<file path="src/rtl/dana_fifo_pkg.sv">
// Shared constants and sizing helpers for the SRAM-backed DANA FIFOs.
package dana_fifo_pkg;

   localparam int unsigned SKID_DEPTH = 2;

   function automatic int unsigned clog2(input int unsigned value);
      int unsigned result;
      result = 0;
      for (int unsigned i = 0; i < 32; i++) begin
         if ((32'd1 << i) < value) result = i + 1;
      end
      return result;
   endfunction

   // io_count spans 0..DEPTH+SKID_DEPTH, so it needs two bits beyond the pointer width.
   function automatic int unsigned cnt_width(input int unsigned lg_depth);
      return lg_depth + 2;
   endfunction

endpackage

</file>
<file path="src/rtl/sram_r1_w1_rw0.sv">
// Simple dual-port SRAM: one synchronous write port, one read port with registered output.
module sram_r1_w1_rw0 #(
   parameter int unsigned WIDTH    = 8,
   parameter int unsigned DEPTH    = 64,
   parameter int unsigned LG_DEPTH = 6
) (
   input  logic                clk,
   input  logic                reR,
   input  logic [LG_DEPTH-1:0] addrR,
   output logic [WIDTH-1:0]    doutR,
   input  logic                weW,
   input  logic [LG_DEPTH-1:0] addrW,
   input  logic [WIDTH-1:0]    dinW
);

   logic [WIDTH-1:0] mem_q [DEPTH];
   logic [WIDTH-1:0] dout_q;

   always_ff @(posedge clk) begin
      if (weW) mem_q[addrW] <= dinW;
      if (reR) dout_q <= mem_q[addrR];
   end

   assign doutR = dout_q;

endmodule

</file>
<file path="src/rtl/sram_fifo.sv">
// Ready/valid FIFO storing entries in an SRAM; a 2-entry skid buffer hides the
// one-cycle read latency so the consumer sees show-ahead data at full rate.
module sram_fifo
   import dana_fifo_pkg::*;
#(
   parameter int unsigned WIDTH    = 8,
   parameter int unsigned DEPTH    = 64,
   parameter int unsigned LG_DEPTH = 6
) (
   input  logic                             clk,
   input  logic                             reset,
   input  logic                             io_enq_valid,
   output logic                             io_enq_ready,
   input  logic [WIDTH-1:0]                 io_enq_bits,
   output logic                             io_deq_valid,
   input  logic                             io_deq_ready,
   output logic [WIDTH-1:0]                 io_deq_bits,
   output logic [cnt_width(LG_DEPTH)-1:0]   io_count
);

   localparam int unsigned CntW   = LG_DEPTH + 1;
   localparam int unsigned CountW = cnt_width(LG_DEPTH);
   localparam logic [CntW-1:0] DepthCnt = CntW'(DEPTH);

   logic [LG_DEPTH-1:0] wr_ptr_q, wr_ptr_d;
   logic [LG_DEPTH-1:0] rd_ptr_q, rd_ptr_d;
   logic [CntW-1:0]     sram_cnt_q, sram_cnt_d;
   logic                inflight_q, inflight_d;
   logic [1:0]          occ_q, occ_d;
   logic [WIDTH-1:0]    skid_q [SKID_DEPTH];
   logic [WIDTH-1:0]    skid_d [SKID_DEPTH];

   logic             enq_fire, deq_fire, rd_issue, push;
   logic [1:0]       pending;
   logic [WIDTH-1:0] sram_dout;

   assign io_enq_ready = !reset && (sram_cnt_q < DepthCnt);
   assign io_deq_valid = (occ_q != 2'd0);
   assign io_deq_bits  = skid_q[0];
   assign io_count     = CountW'(sram_cnt_q) + CountW'(inflight_q) + CountW'(occ_q);

   assign enq_fire = io_enq_valid && io_enq_ready;
   assign deq_fire = io_deq_valid && io_deq_ready;
   assign push     = inflight_q;

   // Only issue a read when its data is guaranteed a free skid slot on arrival.
   assign pending  = occ_q + {1'b0, inflight_q} - {1'b0, deq_fire};
   assign rd_issue = !reset && (sram_cnt_q != '0) && (pending < 2'(SKID_DEPTH));

   sram_r1_w1_rw0 #(
      .WIDTH    (WIDTH),
      .DEPTH    (DEPTH),
      .LG_DEPTH (LG_DEPTH)
   ) u_sram (
      .clk   (clk),
      .reR   (rd_issue),
      .addrR (rd_ptr_q),
      .doutR (sram_dout),
      .weW   (enq_fire),
      .addrW (wr_ptr_q),
      .dinW  (io_enq_bits)
   );

   always_comb begin
      wr_ptr_d   = wr_ptr_q;
      rd_ptr_d   = rd_ptr_q;
      inflight_d = rd_issue;
      occ_d      = occ_q;
      skid_d     = skid_q;
      sram_cnt_d = sram_cnt_q + CntW'(enq_fire) - CntW'(rd_issue);

      if (enq_fire) wr_ptr_d = wr_ptr_q + LG_DEPTH'(1);
      if (rd_issue) rd_ptr_d = rd_ptr_q + LG_DEPTH'(1);

      unique case ({deq_fire, push})
         2'b10: begin
            skid_d[0] = skid_q[1];
            occ_d     = occ_q - 2'd1;
         end
         2'b01: begin
            if (occ_q == 2'd0) skid_d[0] = sram_dout;
            else               skid_d[1] = sram_dout;
            occ_d = occ_q + 2'd1;
         end
         2'b11: begin
            if (occ_q == 2'd1) begin
               skid_d[0] = sram_dout;
            end else begin
               skid_d[0] = skid_q[1];
               skid_d[1] = sram_dout;
            end
         end
         default: ;
      endcase
   end

   always_ff @(posedge clk) begin
      if (reset) begin
         wr_ptr_q   <= '0;
         rd_ptr_q   <= '0;
         sram_cnt_q <= '0;
         inflight_q <= 1'b0;
         occ_q      <= 2'd0;
      end else begin
         wr_ptr_q   <= wr_ptr_d;
         rd_ptr_q   <= rd_ptr_d;
         sram_cnt_q <= sram_cnt_d;
         inflight_q <= inflight_d;
         occ_q      <= occ_d;
      end
   end

   // Skid data needs no reset: occ_q alone decides what is visible.
   always_ff @(posedge clk) begin
      skid_q <= skid_d;
   end

endmodule

</file>
<file path="config.mk">
export PLATFORM = ihp-sg13g2
export DESIGN_NAME = sram_fifo
export DESIGN_NICKNAME = d
export VERILOG_FILES = /design/src/rtl/dana_fifo_pkg.sv /design/src/rtl/sram_r1_w1_rw0.sv /design/src/rtl/sram_fifo.sv
export SDC_FILE = /design/constraint.sdc
export NUM_CORES = 1
export LEC_CHECK = 0
export ABC_AREA = 1
export BUFFER_PORTS_ARGS = -buffer_cell sg13g2_buf_2
export CAP_MARGIN = 20
export CORE_UTILIZATION = 56
export CTS_CLUSTER_DIAMETER = 120
export CTS_CLUSTER_SIZE = 8
export DETAILED_ROUTE_END_ITERATION = 6
export PLACE_DENSITY_LB_ADDON = 0.2
export SYNTH_ARGS = -nofsm -noshare
export SYNTH_HDL_FRONTEND = slang
export SYNTH_SLANG_ARGS = --single-unit
</file>
<file path="constraint.sdc">
create_clock -name clk -period 1.4 [get_ports clk]
set_input_delay 0.14 -clock clk [delete_from_list [all_inputs] [get_ports clk]]
set_output_delay 0.14 -clock clk [all_outputs]
set_load 0.03 [all_outputs]
</file>
# --- Word level (Yosys, flattened, before mapping) ---
# Memory sizes are Yosys's and may differ from the RTL's. A register that Yosys moved wholly into a read port is not among the register bits.
# Cells that the tools add are included.
# Widths: inputs -> output; s select.
word_totals:
  output_inout_bits: 18
  input_bits: 12
  elab_cells: 50
  regBits: 38
  mem_bits_rw: 512
  memories: 1
mem_list:
  columns: ["memory", "words", "word_bits", "read_ports", "rd_ports_with_merged_regs", "wr", "line_no", "text"]
  rows:
  - ["u_sram.mem_q", 64, 8, 1, 1, 1, "sram_r1_w1_rw0.sv:16", "logic [WIDTH-1:0] mem_q [DEPTH];"]
op_classes:
  n_reduce_logical: 14
  n_addsub: 10
  n_lt_le_gt_ge: 2
  n_mux: 9
  eq_ne: 7
ops:
  columns: ["op", "count"]
  rows:
  - ["$mux 8", 4]
  - ["$pmux 8 s3", 1]
  - ["$pmux 8 s2", 1]
  - ["$add 6x1->6 const B", 2]
  - ["$add 7x1->8", 1]
  - ["$add 8x2->8", 1]
  - ["$add 7x1->7", 1]
  - ["$lt 7x7->1 const B", 1]
  - ["$reduce_bool 7->1", 1]
  - ["$sub 7x1->7", 1]
  - ["$ne 2x2->1 const B", 3]
  - ["$reduce_bool 2->1", 3]
  - ["$logic_and 1x1->1", 5]
  - ["$eq 2x1->1 const B", 2]
  - ["$eq 2x2->1 const B", 2]
  - ["$pmux 2 s2", 1]
  - ["$reduce_and 3->1", 1]
  - ["$reduce_bool 3->1", 1]
  - ["$add 2x1->2", 1]
  - ["$add 2x1->2 const B", 1]
  - ["$logic_not 2->1", 1]
  - ["$lt 2x2->1 const B", 1]
  - ["$mux 1", 2]
  - ["$reduce_and 2->1", 1]
  - ["3 further kinds", 3]

# --- Depth between registers and ports, before layout ---
# Gate-level depths: netlist (run 1).
logic_depth:
  ltp_word: 6
  mapped_depth: 16
  ltp_nobuf: 13

# --- Modules after synthesis ---
# A second synthesis (run 1) with hierarchy kept.
hier_totals:
  cells_unflattened: 3353
  area_unflattened_um2: 52602.7
modules_own_cells:
  columns: ["module", "n_inst", "cells_each", "area_each_um2"]
  rows:
  - ["sram_r1_w1_rw0", 1, 3109, 48856.3]
  - ["sram_fifo", 1, 244, 3746.4]

# --- Worst setup path before layout (run 1) ---
# OpenSTA, ideal clock, no wires.
synth_path:
  kind: "flip-flop to flip-flop"
  startpoint: "reg sram_cnt_q[6]"
  endpoint: "mem u_sram.mem_q[15][0]"
  path_slack_ns: 0.054
  arrival_time_ns: 1.217
  n_path_buf: 4
  path_stages_with_launch: 14
  setup_time_ns: 0.128
  path_cell_list: "dfrbpq_1 -> buf_8 -> nor2_2 -> nand2_2 -> nor2_2 -> nand2_2 -> nor2_2 -> buf_8 -> nand2_2 -> inv_4 -> nand3_1 -> buf_4 -> buf_16 -> o21ai_1"
synth_via:
  elab_chain_cells: 5
synth_lines:
  columns: ["element", "line_no", "text"]
  rows:
  - ["start: declaration", "sram_fifo.sv:27", "logic [CntW-1:0] sram_cnt_q, sram_cnt_d;"]
  - ["start signal: assignment", "sram_fifo.sv:107", "sram_cnt_q <= sram_cnt_d;"]
  - ["$lt 7x7->1", "sram_fifo.sv:37", "assign io_enq_ready = !reset && (sram_cnt_q < DepthCnt);"]
  - ["$logic_and 1x1->1", "sram_fifo.sv:37", null]
  - ["net io_enq_ready", "sram_fifo.sv:13", "output logic io_enq_ready,"]
  - ["$logic_and 1x1->1", "sram_fifo.sv:42", "assign enq_fire = io_enq_valid && io_enq_ready;"]
  - ["$mux 1", "sram_r1_w1_rw0.sv:20", "if (weW) mem_q[addrW] <= dinW;"]
  - ["$mux 1 (not written as such)", "sram_r1_w1_rw0.sv:20", null]
  - ["end: declaration", "sram_r1_w1_rw0.sv:16", null]
# The timed path passes the listed nets, and every way through them passes these cells.

# --- Worst setup path after layout (run 1) ---
layout_path:
  startpoint: "reg sram_cnt_q[0]"
  endpoint: "out io_count[5]"
layout_via:
  elab_chain_cells: 2
layout_lines:
  columns: ["element", "line_no", "text"]
  rows:
  - ["$add 7x1->8", "sram_fifo.sv:40", "assign io_count = CountW'(sram_cnt_q) + CountW'(inflight_q) + CountW'(occ_q);"]
  - ["$add 8x2->8", "sram_fifo.sv:40", null]
  - ["end: declaration", "sram_fifo.sv:18", "output logic [cnt_width(LG_DEPTH)-1:0] io_count"]
# Every way passes these cells.

==> impl_metrics.env, run 1 <==
export IMPL_synth_cell_types=33
export IMPL_p_total_mw=45.0
export IMPL_top_usage_layer="Metal2"
export IMPL_firstDrtPassIters=5
export IMPL_crit_fanout=2
export IMPL_seq_area_um2=27300
export IMPL_ant_nets=0
export IMPL_fp_dieH_um=332
export IMPL_ys_ff_latch=558
export IMPL_status="complete, but fails checks"
export IMPL_num_rows=78
export IMPL_worst_setup_path_type="flip-flop to output port"
export IMPL_drv_fanout=1
export IMPL_worstMarginPinSlew_ns=0.440
export IMPL_cap_violations=0
export IMPL_grtUsagemetal2=0.329
export IMPL_setup_violations=318
export IMPL_avgSynthCellArea_um2=16.3
export IMPL_failed_checks="fanout limit, setup timing"
export IMPL_antenna_found_initial=0
export IMPL_skew_ns=0.0141
export IMPL_cts_made_buffers=87
export IMPL_seq_area_frac_synth=0.552
export IMPL_ios=30
export IMPL_clock_latency_ns=0.35
export IMPL_powerDensity_nw_per_um2=686
export IMPL_critPathCaptureType="output port"
export IMPL_grt_overflow=0
export IMPL_clkTransAtPathRegs_ns=0.03
export IMPL_die_w_um=332
export IMPL_period_needed_ns=1.76
export IMPL_multi_input_area_um2=18800
export IMPL_start_util=0.565
export IMPL_p_leak_nw=1940
export IMPL_final_cell_mix="565 x o21ai_1, 558 x tiehi, 552 x dfrbpq_1"
export IMPL_numClockSinks=558
export IMPL_syn_cell_area_um2=49500
export IMPL_yosys_warnings=1
export IMPL_required_ns=1.26
export IMPL_gp_congestion=0.511
export IMPL_port_buffer_count=29
export IMPL_syn_to_final_growth_pct=32.4
export IMPL_fp_coreArea_um2=87600
export IMPL_grt_first_pass_wirelength_um=171000
export IMPL_nWellTaps=0
export IMPL_drc=0
export IMPL_path_cells="xnor2_1 -> o21ai_1 -> nand2_1 -> o21ai_1 -> nand2_1 -> nor2_2 -> buf_1 -> buf_2 -> a21oi_1 -> nor2b_1 -> buf_2"
export IMPL_via_count=24964
export IMPL_grt_use_metal3=0.204
export IMPL_drv_slew=0
export IMPL_drtIter0Drc=2123
export IMPL_layout_nets=4075
export IMPL_hold_violations=0
export IMPL_cts_tree="done"
export IMPL_root_buffer="buf_16"
export IMPL_detail_route_wl_per_cell_um=28.9
export IMPL_htreeDepth=4
export IMPL_cp_arrival_ns=1.62
export IMPL_holdCritPathClass="input port to flip-flop"
export IMPL_synth_cells=3038
export IMPL_globalRoutemetal4Util=0.00900
export IMPL_min_period_over_period=1.25
export IMPL_max_stage_delay_ns=0.18
export IMPL_slew_headroom=0.825
export IMPL_peakVddDrop_v=0.0201
export IMPL_clockBufferDepth=3
export IMPL_worst_slack_ns=-0.356
export IMPL_vias_per_cell=6.13
export IMPL_track_usage=0.132
export IMPL_pre_cts_slack_ns=-0.315
export IMPL_num_fill_cells=3547
export IMPL_layout_cells_most_common="o21ai_1"
export IMPL_routed_wirelength_um=118000
export IMPL_diodes=0
export IMPL_die_area_um2=110000
export IMPL_slowest_stage="dfrbpq_2"
export IMPL_dpl_hpwl_um=84500
export IMPL_grt_pass1_vias=23812
export IMPL_start_kind="flip-flop"
export IMPL_rsz0062_at_grt="true"
export IMPL_drive_gt1_frac=0.191
export IMPL_grt_max_degree=17
export IMPL_max_freq_ghz=0.569
critical path, delay by kind of cell, from the launching register on:
| kind | cells | cell delay [ns] |
|---|---|---|
| AO/OA/AOI/OAI | 3 | 0.33 |
| XOR/XNOR | 1 | 0.12 |
| buffers and inverters | 3 | 0.29 |
| AND/OR/NAND/NOR | 4 | 0.35 |
| flip-flops | 1 | 0.18 |
Yosys cell counts (all sizes together):
cell,number,share of area
nor2b,5,0.00099
tiehi,1,0.00015
o21ai,565,0.10
a21o,2,0.00051
mux2,7,0.0026
and3,1,0.00026
or2,1,0.00018
inv,56,0.0066
nand4,1,0.00022
nand2,701,0.10
xor2,4,0.0012
a221oi,14,0.0041
nand2b,218,0.040
nand3,299,0.055
a22oi,68,0.015
xnor2,10,0.0029
nor3,33,0.0063
dfrbpq,558,0.55
nor2,49,0.0078
buf,332,0.076
a21oi,108,0.020
and2,5,0.00092
timing repair:
item                       CTS  global route
setup endpoints to repair  407           523
resized for setup          212           380
setup buffers               90            71
hold buffers                 0             1
hold endpoints to repair     0             1
pin swaps                   88            79
worst paths after layout:
kind | slack, ns | endpoint | cells after the start | startpoint
min | 0.12 | u_sram.mem_q[0][6] | 3 | io_enq_bits[6]
max reg2reg | -0.19 | u_sram.doutR[4] | 11 | rd_ptr_q[0]
min reg2reg | 0.29 | u_sram.mem_q[24][4] | 2 | u_sram.mem_q[24][4]
max | -0.36 | io_count[5] | 11 | sram_cnt_q[0]
where the power goes:
group	total (mW)	internal [mW]	switching [mW]
sequential	23.0	22.7	0.372
combinational	6.92	2.90	4.02
clock	15.0	10.1	4.96
registers in the layout, summed over array words and instances (netlist names):
register      count
u_sram.mem_q    512
io_deq_bits       8
skid_q            8
u_sram.doutR      8
sram_cnt_q        7
rd_ptr_q          6
wr_ptr_q          6
occ_q             2
inflight_q        1
cell families after synthesis:
logic type,share of synthesized area
AO/OA/AOI/OAI,0.143
buffers and inverters,0.0831
other,0.000147
flip-flops,0.552
XOR/XNOR,0.00410
multiplexers,0.00256
AND/OR/NAND/NOR,0.215
per-layer routing:
metal | vias to the layer above | wire length [um]
Metal1 | 12108 | -
Metal2 | 11654 | 59500
Metal3 | 1181 | 49500
Metal4 | 21 | 8650
Metal5 | - | 114
final cells by class:
cell class                 count  share of cell area
clock buffer                  97              0.0671
sequential                   558               0.417
timing repair buffer         711               0.162
inverter                      56             0.00545
tie                          558              0.0618
clock inverter                 1            0.000111
multi-input combinational   2091               0.287
through the flow:
step	setup TNS (ns)	instances	cell area [um2]	hold WS, ns	util
after global placement	-8.59	3854	56200	0.275	0.641
after CTS	-3.85	4040	62600	0.0353	0.715
after detailed placement	-16.28	3856	56200	0.279	0.641
after floorplan	0	3595	53600	0.259	-
after global routing	-59.16	4072	65600	0.0245	0.749
final	-20.82	4072	65600	0.121	0.749
Power figures use the tool's default switching activity.
==> run 2: changes to the inputs <==
--- a/config.mk
+++ b/config.mk
@@ -13,6 +13,8 @@
 export CTS_CLUSTER_SIZE = 8
 export DETAILED_ROUTE_END_ITERATION = 6
 export PLACE_DENSITY_LB_ADDON = 0.2
+export SKIP_CTS_REPAIR_TIMING = 1
 export SYNTH_ARGS = -nofsm -noshare
 export SYNTH_HDL_FRONTEND = slang
+export SYNTH_HIERARCHICAL = 1
 export SYNTH_SLANG_ARGS = --single-unit
==> run 2 against run 1 <==
Against the previous run:
- the flow still finishes with violations (fanout limit, setup timing)
- largest power group unchanged
- clock skew down 0.0042 ns
- largest cell class unchanged
- power down 2.8%
- critical endpoint is now io_count[6]
- highest routed layer unchanged
- final cell count up 6.4%
==> impl_metrics.env, run 2 <==
export IMPL_worst_setup_path_type="flip-flop to output port"
export IMPL_syn_to_final_growth_pct=22.6
export IMPL_worst_r2r_setup_slack_ns=-0.19
export IMPL_finalNonFillerCells=4332
export IMPL_start_util=0.569
export IMPL_status="complete, but fails checks"
export IMPL_nWellTaps=0
export IMPL_grt_overflow=0
export IMPL_synthTopCellsByArea="dfrbpq_1 52%, nand2_1 14%, o21ai_1 9.8%"
export IMPL_failed_checks="fanout limit, setup timing"
export IMPL_worst_slack_ns=-0.222
export IMPL_p_leak_nw=2170
export IMPL_hold_violations=0
export IMPL_slowest_stage="dfrbpq_2"
export IMPL_crit_fanout=3
export IMPL_p_total_mw=43.7
export IMPL_clockBufferDepth=3
export IMPL_max_stage_delay_ns=0.19
export IMPL_drv_fanout=1
export IMPL_avgSynthCellArea_um2=15.7
export IMPL_slew_headroom=0.846
export IMPL_vias_per_cell=5.76
export IMPL_firstDrtPassIters=5
export IMPL_synth_main_ff_cell="dfrbpq_1"
export IMPL_diodes=0
export IMPL_path_buf_inv=1
export IMPL_grt_pass1_vias=24153
export IMPL_ios=30
export IMPL_root_buffer="buf_16"
export IMPL_die_area_um2=117000
export IMPL_seq_area_frac_synth=0.520
export IMPL_cap_violations=0
export IMPL_holdCritPathClass="input port to flip-flop"
export IMPL_min_period_over_period=1.16
export IMPL_die_w_um=341
export IMPL_drc=0
export IMPL_fp_coreArea_um2=92500
export IMPL_gp_congestion=0.487
export IMPL_setup_violations=19
export IMPL_fin_setup_tns_ns=-1.91
export IMPL_htreeDepth=4
export IMPL_wl_metal4_um=6530
export IMPL_top_register="u_sram/mem_q"
export IMPL_cts_made_buffers=87
export IMPL_cp_arrival_ns=1.48
export IMPL_cp_depth=9
export IMPL_worstMarginPinSlew_ns=0.386
export IMPL_route_metal3_wl_um=48900
export IMPL_drv_slew=0
export IMPL_yosys_warnings=4
export IMPL_grt_first_pass_wirelength_um=166000
export IMPL_fp_dieH_um=341
export IMPL_antenna_found_initial=0
export IMPL_drive_gt1_frac=0.140
export IMPL_cp_endpoint="io_count[6]"
export IMPL_skew_ns=0.00988
export IMPL_clkTransAtPathRegs_ns=0.02
export IMPL_num_rows=80
export IMPL_dp_cells=4206
export IMPL_detail_route_wl_per_cell_um=25.6
export IMPL_yosysMostFrequentCell="nand2_1"
export IMPL_reg2reg_from="rd_ptr_q[2]"
export IMPL_crit_start="sram_cnt_q[0]"
export IMPL_ys_ff_latch=558
export IMPL_start_kind="flip-flop"
export IMPL_period_needed_ns=1.62
export IMPL_port_buffer_count=29
export IMPL_hold_ws_ns=0.0967
export IMPL_largest_reg_flops=512
export IMPL_place_area_um2=58500
export IMPL_fin_util=0.697
export IMPL_cp_top_family="simple AND/OR/NAND/NOR gates"
export IMPL_r2r_cells=14
export IMPL_grt_max_degree=17
export IMPL_routed_wirelength_um=111000
export IMPL_metal2_length_um=55400
export IMPL_via_count=24959
export IMPL_track_usage=0.122
export IMPL_fin_area_um2=64500
export IMPL_clock_latency_ns=0.34
export IMPL_reg2reg_to="u_sram/doutR[7]"
export IMPL_synth_cell_types=32
export IMPL_layout_cells_most_common="nand2_1"
export IMPL_powerDensity_nw_per_um2=678
export IMPL_rsz0062_at_grt="true"
export IMPL_yosysTopAreaCell="dfrbpq_1"
export IMPL_critPathCaptureType="output port"
export IMPL_layout_nets=4335
export IMPL_required_ns=1.26
export IMPL_synth_cells=3353
export IMPL_dpl_hpwl_um=82900
export IMPL_synthTopCellsByCount="1029 x nand2_1, 568 x o21ai_1, 558 x dfrbpq_1"
export IMPL_syn_cell_area_um2=52600
export IMPL_cts_tree="done"
export IMPL_max_freq_ghz=0.617
export IMPL_final_cell_mix="973 x nand2_1, 568 x o21ai_1, 558 x tiehi"
export IMPL_pre_cts_slack_ns=-0.403
export IMPL_peakVddDrop_v=0.0181
export IMPL_synth_top_area_share=0.520
export IMPL_ant_nets=0
export IMPL_path_cells="xnor2_1 -> o21ai_1 -> nand2_1 -> o21ai_1 -> nand2_2 -> nor2_2 -> nand3_1 -> xnor2_1 -> buf_2"
export IMPL_drtIter0Drc=1629
export IMPL_numClockSinks=558
[run 2: changes by cell type after synthesis, sizes merged, moves of 3 or more]
| cell | delta |
|---|---|
| a22oi | -59 |
| a221oi | -14 |
| nor3 | -3 |
| nand2 | +360 |
| inv | +90 |
| nor2b | +8 |
| nor2 | +4 |
| a21oi | -22 |
| nand3 | +56 |
| nand3b | +18 |
| nand2b | -122 |
| o21ai | +3 |
[run 2: area by class of cell]
type,count,area (um2)
Clock buffer,97,4400
Clock inverter,1,7.26
Fill cell,4380,28000
Inverter,146,858
Multi-Input combinational cell,2317,19700
Sequential cell,558,27300
Tie cell,558,4050
Timing Repair Buffer,655,8120
[run 2: worst min path at each step]
stage / cells after the start / end / start / slack (ns)
2_1_floorplan: 1 / rd_ptr_q[5] / rd_ptr_q[5] / 0.26
3_3_place_gp: 2 / u_sram/mem_q[33][4] / u_sram/mem_q[33][4] / 0.27
3_5_place_dp: 2 / u_sram/mem_q[1][5] / u_sram/mem_q[1][5] / 0.28
4_1_cts: 3 / sram_cnt_q[3] / reset / 0.04
5_1_grt: 3 / sram_cnt_q[3] / reset / 0.03
6_report: 3 / u_sram/mem_q[10][0] / io_enq_bits[0] / 0.1
[run 2: worst min-delay path, cell delays in order]
cell	delay, ns
buf_2	0.06
inv_1	0.11
o21ai_1	0.09
[run 2: routing by layer]
metal   GRT usage  part of all wire  vias up
Metal2      0.293              0.50    11332
Metal1          -                 -    12765
Metal3      0.197              0.44      846
Metal5          0            0.0010        -
Metal4    0.00485             0.059       16
[run 2: logic make-up after synthesis]
| logic type | share of synthesized area |
|---|---|
| muxes | 0.00276 |
| AOI/OAI and AO/OA | 0.115 |
| buffers and inverters | 0.111 |
| DFF | 0.520 |
| xor gates and xnor gates | 0.00386 |
| and+or+nand+nor | 0.247 |
| other | 0.000276 |
[run 2: where the power goes]
group	internal (mW)	total [mW]	switching, mW
Sequential	22.5	22.8	0.336
Clock	10.1	15.0	4.98
Combinational	2.39	5.83	3.44
Total	34.9	43.7	8.75
==> run 3: changes to the inputs <==
--- a/config.mk
+++ b/config.mk
@@ -8,6 +8,7 @@
 export ABC_AREA = 1
 export BUFFER_PORTS_ARGS = -buffer_cell sg13g2_buf_2
 export CAP_MARGIN = 20
+export CORE_ASPECT_RATIO = 0.6
 export CORE_UTILIZATION = 56
 export CTS_CLUSTER_DIAMETER = 120
 export CTS_CLUSTER_SIZE = 8
==> run 3 against run 2 <==
Against the previous run:
- the flow still finishes with violations (fanout limit, setup timing)
- final cell count grew 1.9%
- first-iteration DRC count shrank 12%
- sequential cell count is the same
- clock-buffer cell count is the same
- design area grew 4.0%
- largest power group unchanged
==> impl_metrics.env, run 3 (synthesized netlist as in run 2, its figures left out) <==
export IMPL_seq_area_um2=27300
export IMPL_place_area_um2=59700
export IMPL_ant_nets=0
export IMPL_pre_cts_slack_ns=-0.444
export IMPL_fp_dieH_um=272
export IMPL_syn_to_final_growth_pct=27.5
export IMPL_r2r_cells=14
export IMPL_powerDensity_nw_per_um2=657
export IMPL_fin_util=0.725
export IMPL_grt_max_degree=17
export IMPL_ios=30
export IMPL_skew_ns=0.0160
export IMPL_nWellTaps=0
export IMPL_holdCritPathClass="input port to flip-flop"
export IMPL_status="complete, but fails checks"
export IMPL_failed_checks="fanout limit, setup timing"
export IMPL_gp_congestion=0.502
export IMPL_fin_setup_tns_ns=-4.07
export IMPL_metal2_length_um=54300
export IMPL_diodes=0
export IMPL_grt_pass1_vias=24981
export IMPL_globalRoutemetal4Util=0.00170
export IMPL_worst_setup_path_type="flip-flop to output port"
export IMPL_critPathCaptureType="output port"
export IMPL_max_stage_delay_ns=0.19
export IMPL_clock_latency_ns=0.34
export IMPL_root_buffer="buf_16"
export IMPL_reg2reg_from="rd_ptr_q[2]"
export IMPL_grt_overflow=0
export IMPL_firstDrtPassIters=4
export IMPL_min_period_over_period=1.25
export IMPL_drc=0
export IMPL_routed_wirelength_um=119000
export IMPL_peakVddDrop_v=0.0202
export IMPL_grt_first_pass_wirelength_um=174000
export IMPL_largest_reg_flops=512
export IMPL_detail_route_wl_per_cell_um=27.0
export IMPL_cp_arrival_ns=1.61
export IMPL_drv_slew=0
export IMPL_grt_use_metal3=0.245
export IMPL_numClockSinks=558
export IMPL_antenna_found_initial=0
export IMPL_period_needed_ns=1.75
export IMPL_cap_violations=0
export IMPL_wl_metal4_um=3880
export IMPL_top_usage_layer="Metal2"
export IMPL_crit_fanout=4
export IMPL_max_freq_ghz=0.572
export IMPL_layout_nets=4416
export IMPL_fin_area_um2=67100
export IMPL_die_area_um2=117000
export IMPL_layout_cells_most_common="nand2_1"
export IMPL_start_util=0.568
export IMPL_p_leak_nw=2110
export IMPL_clkTransAtPathRegs_ns=0.03
export IMPL_dp_cells=4278
export IMPL_port_buffer_count=29
export IMPL_whs_path_depth=3
export IMPL_slowest_stage="dfrbpq_2"
export IMPL_worstMarginPinSlew_ns=0.359
export IMPL_num_rows=62
export IMPL_track_usage=0.127
export IMPL_slew_headroom=0.857
export IMPL_final_cell_mix="938 x nand2_1, 568 x o21ai_1, 558 x tiehi"
export IMPL_drtIter0Drc=1437
export IMPL_hold_violations=0
export IMPL_die_w_um=431
export IMPL_fp_coreArea_um2=92600
export IMPL_dpl_hpwl_um=88500
export IMPL_finalNonFillerCells=4413
export IMPL_clockBufferDepth=3
export IMPL_top_register="u_sram/mem_q"
export IMPL_multi_input_area_um2=19900
export IMPL_reg2reg_to="u_sram/doutR[1]"
export IMPL_htreeDepth=4
export IMPL_drive_gt1_frac=0.172
export IMPL_worstHoldEndpoint="u_sram/mem_q[14][0]"
export IMPL_via_count=24824
export IMPL_worst_r2r_setup_slack_ns=-0.18
export IMPL_setup_violations=74
export IMPL_num_fill_cells=4093
export IMPL_vias_per_cell=5.63
export IMPL_rsz0062_at_grt="true"
export IMPL_start_kind="flip-flop"
export IMPL_path_cells="buf_8 -> xnor2_1 -> o21ai_1 -> nand2_1 -> o21ai_1 -> nand2_1 -> nor2_2 -> nand3_1 -> xnor2_1 -> buf_4"
export IMPL_required_ns=1.26
export IMPL_worstHoldStart="io_enq_bits[0]"
export IMPL_grtUsagemetal2=0.260
export IMPL_route_metal3_wl_um=60600
export IMPL_drv_fanout=1
export IMPL_cts_made_buffers=87
export IMPL_cts_tree="done"
export IMPL_worst_slack_ns=-0.348
run 3: cell count changes in the layout (fill, tap and decap cells not counted), sizes merged:
cell / before / now
buf: 752 / 833
run 3: per-layer routing:
metal	up-vias	part of all wire
Metal1	12906	-
Metal2	11213	0.46
Metal3	683	0.51
Metal4	22	0.033
Metal5	-	0.0030
run 3: critical path: cells and delay by family, from the launching register on:
kind	cells	cell delay, ns
flops	1	0.19
xor+xnor	2	0.24
buf+inv	2	0.22
compound gates	2	0.23
simple gates	4	0.40
run 3: per-stage QoR:
step	power [mW]	hold slack, ns
finish	44.1	0.0982
global route	45.2	0.0712
CTS	43.6	0.0577
detailed placement	28.6	0.279
global placement	28.6	0.274
floorplan	26.4	0.260
run 3: final cells by class:
class                      count  share of cell area
multi-input combinational   2317               0.296
clock inverter                 1            0.000108
clock buffer                  97              0.0656
inverter                     146              0.0130
tie                          558              0.0604
sequential                   558               0.408
timing repair buffer         736               0.157
run 3: worst max-delay path by stage:
stage | start | to | slack [ns] | cells past startpoint
final | sram_cnt_q[0] | io_count[6] | -0.35 | 10
after CTS | rd_ptr_q[2] | u_sram/doutR[5] | -0.45 | 17
after global placement | rd_ptr_q[2] | u_sram/doutR[1] | -0.26 | 14
after detailed placement | rd_ptr_q[2] | u_sram/doutR[5] | -0.44 | 17
after global routing | sram_cnt_q[0] | io_count[6] | -0.51 | 10
after floorplan | occ_q[0] | io_count[6] | 0.06 | 8
run 3: where the power goes:
group | internal, mW | switching (mW) | total [mW]
clock | 10.1 | 5.04 | 15.1
combinational | 2.53 | 3.63 | 6.17
sequential | 22.5 | 0.317 | 22.8
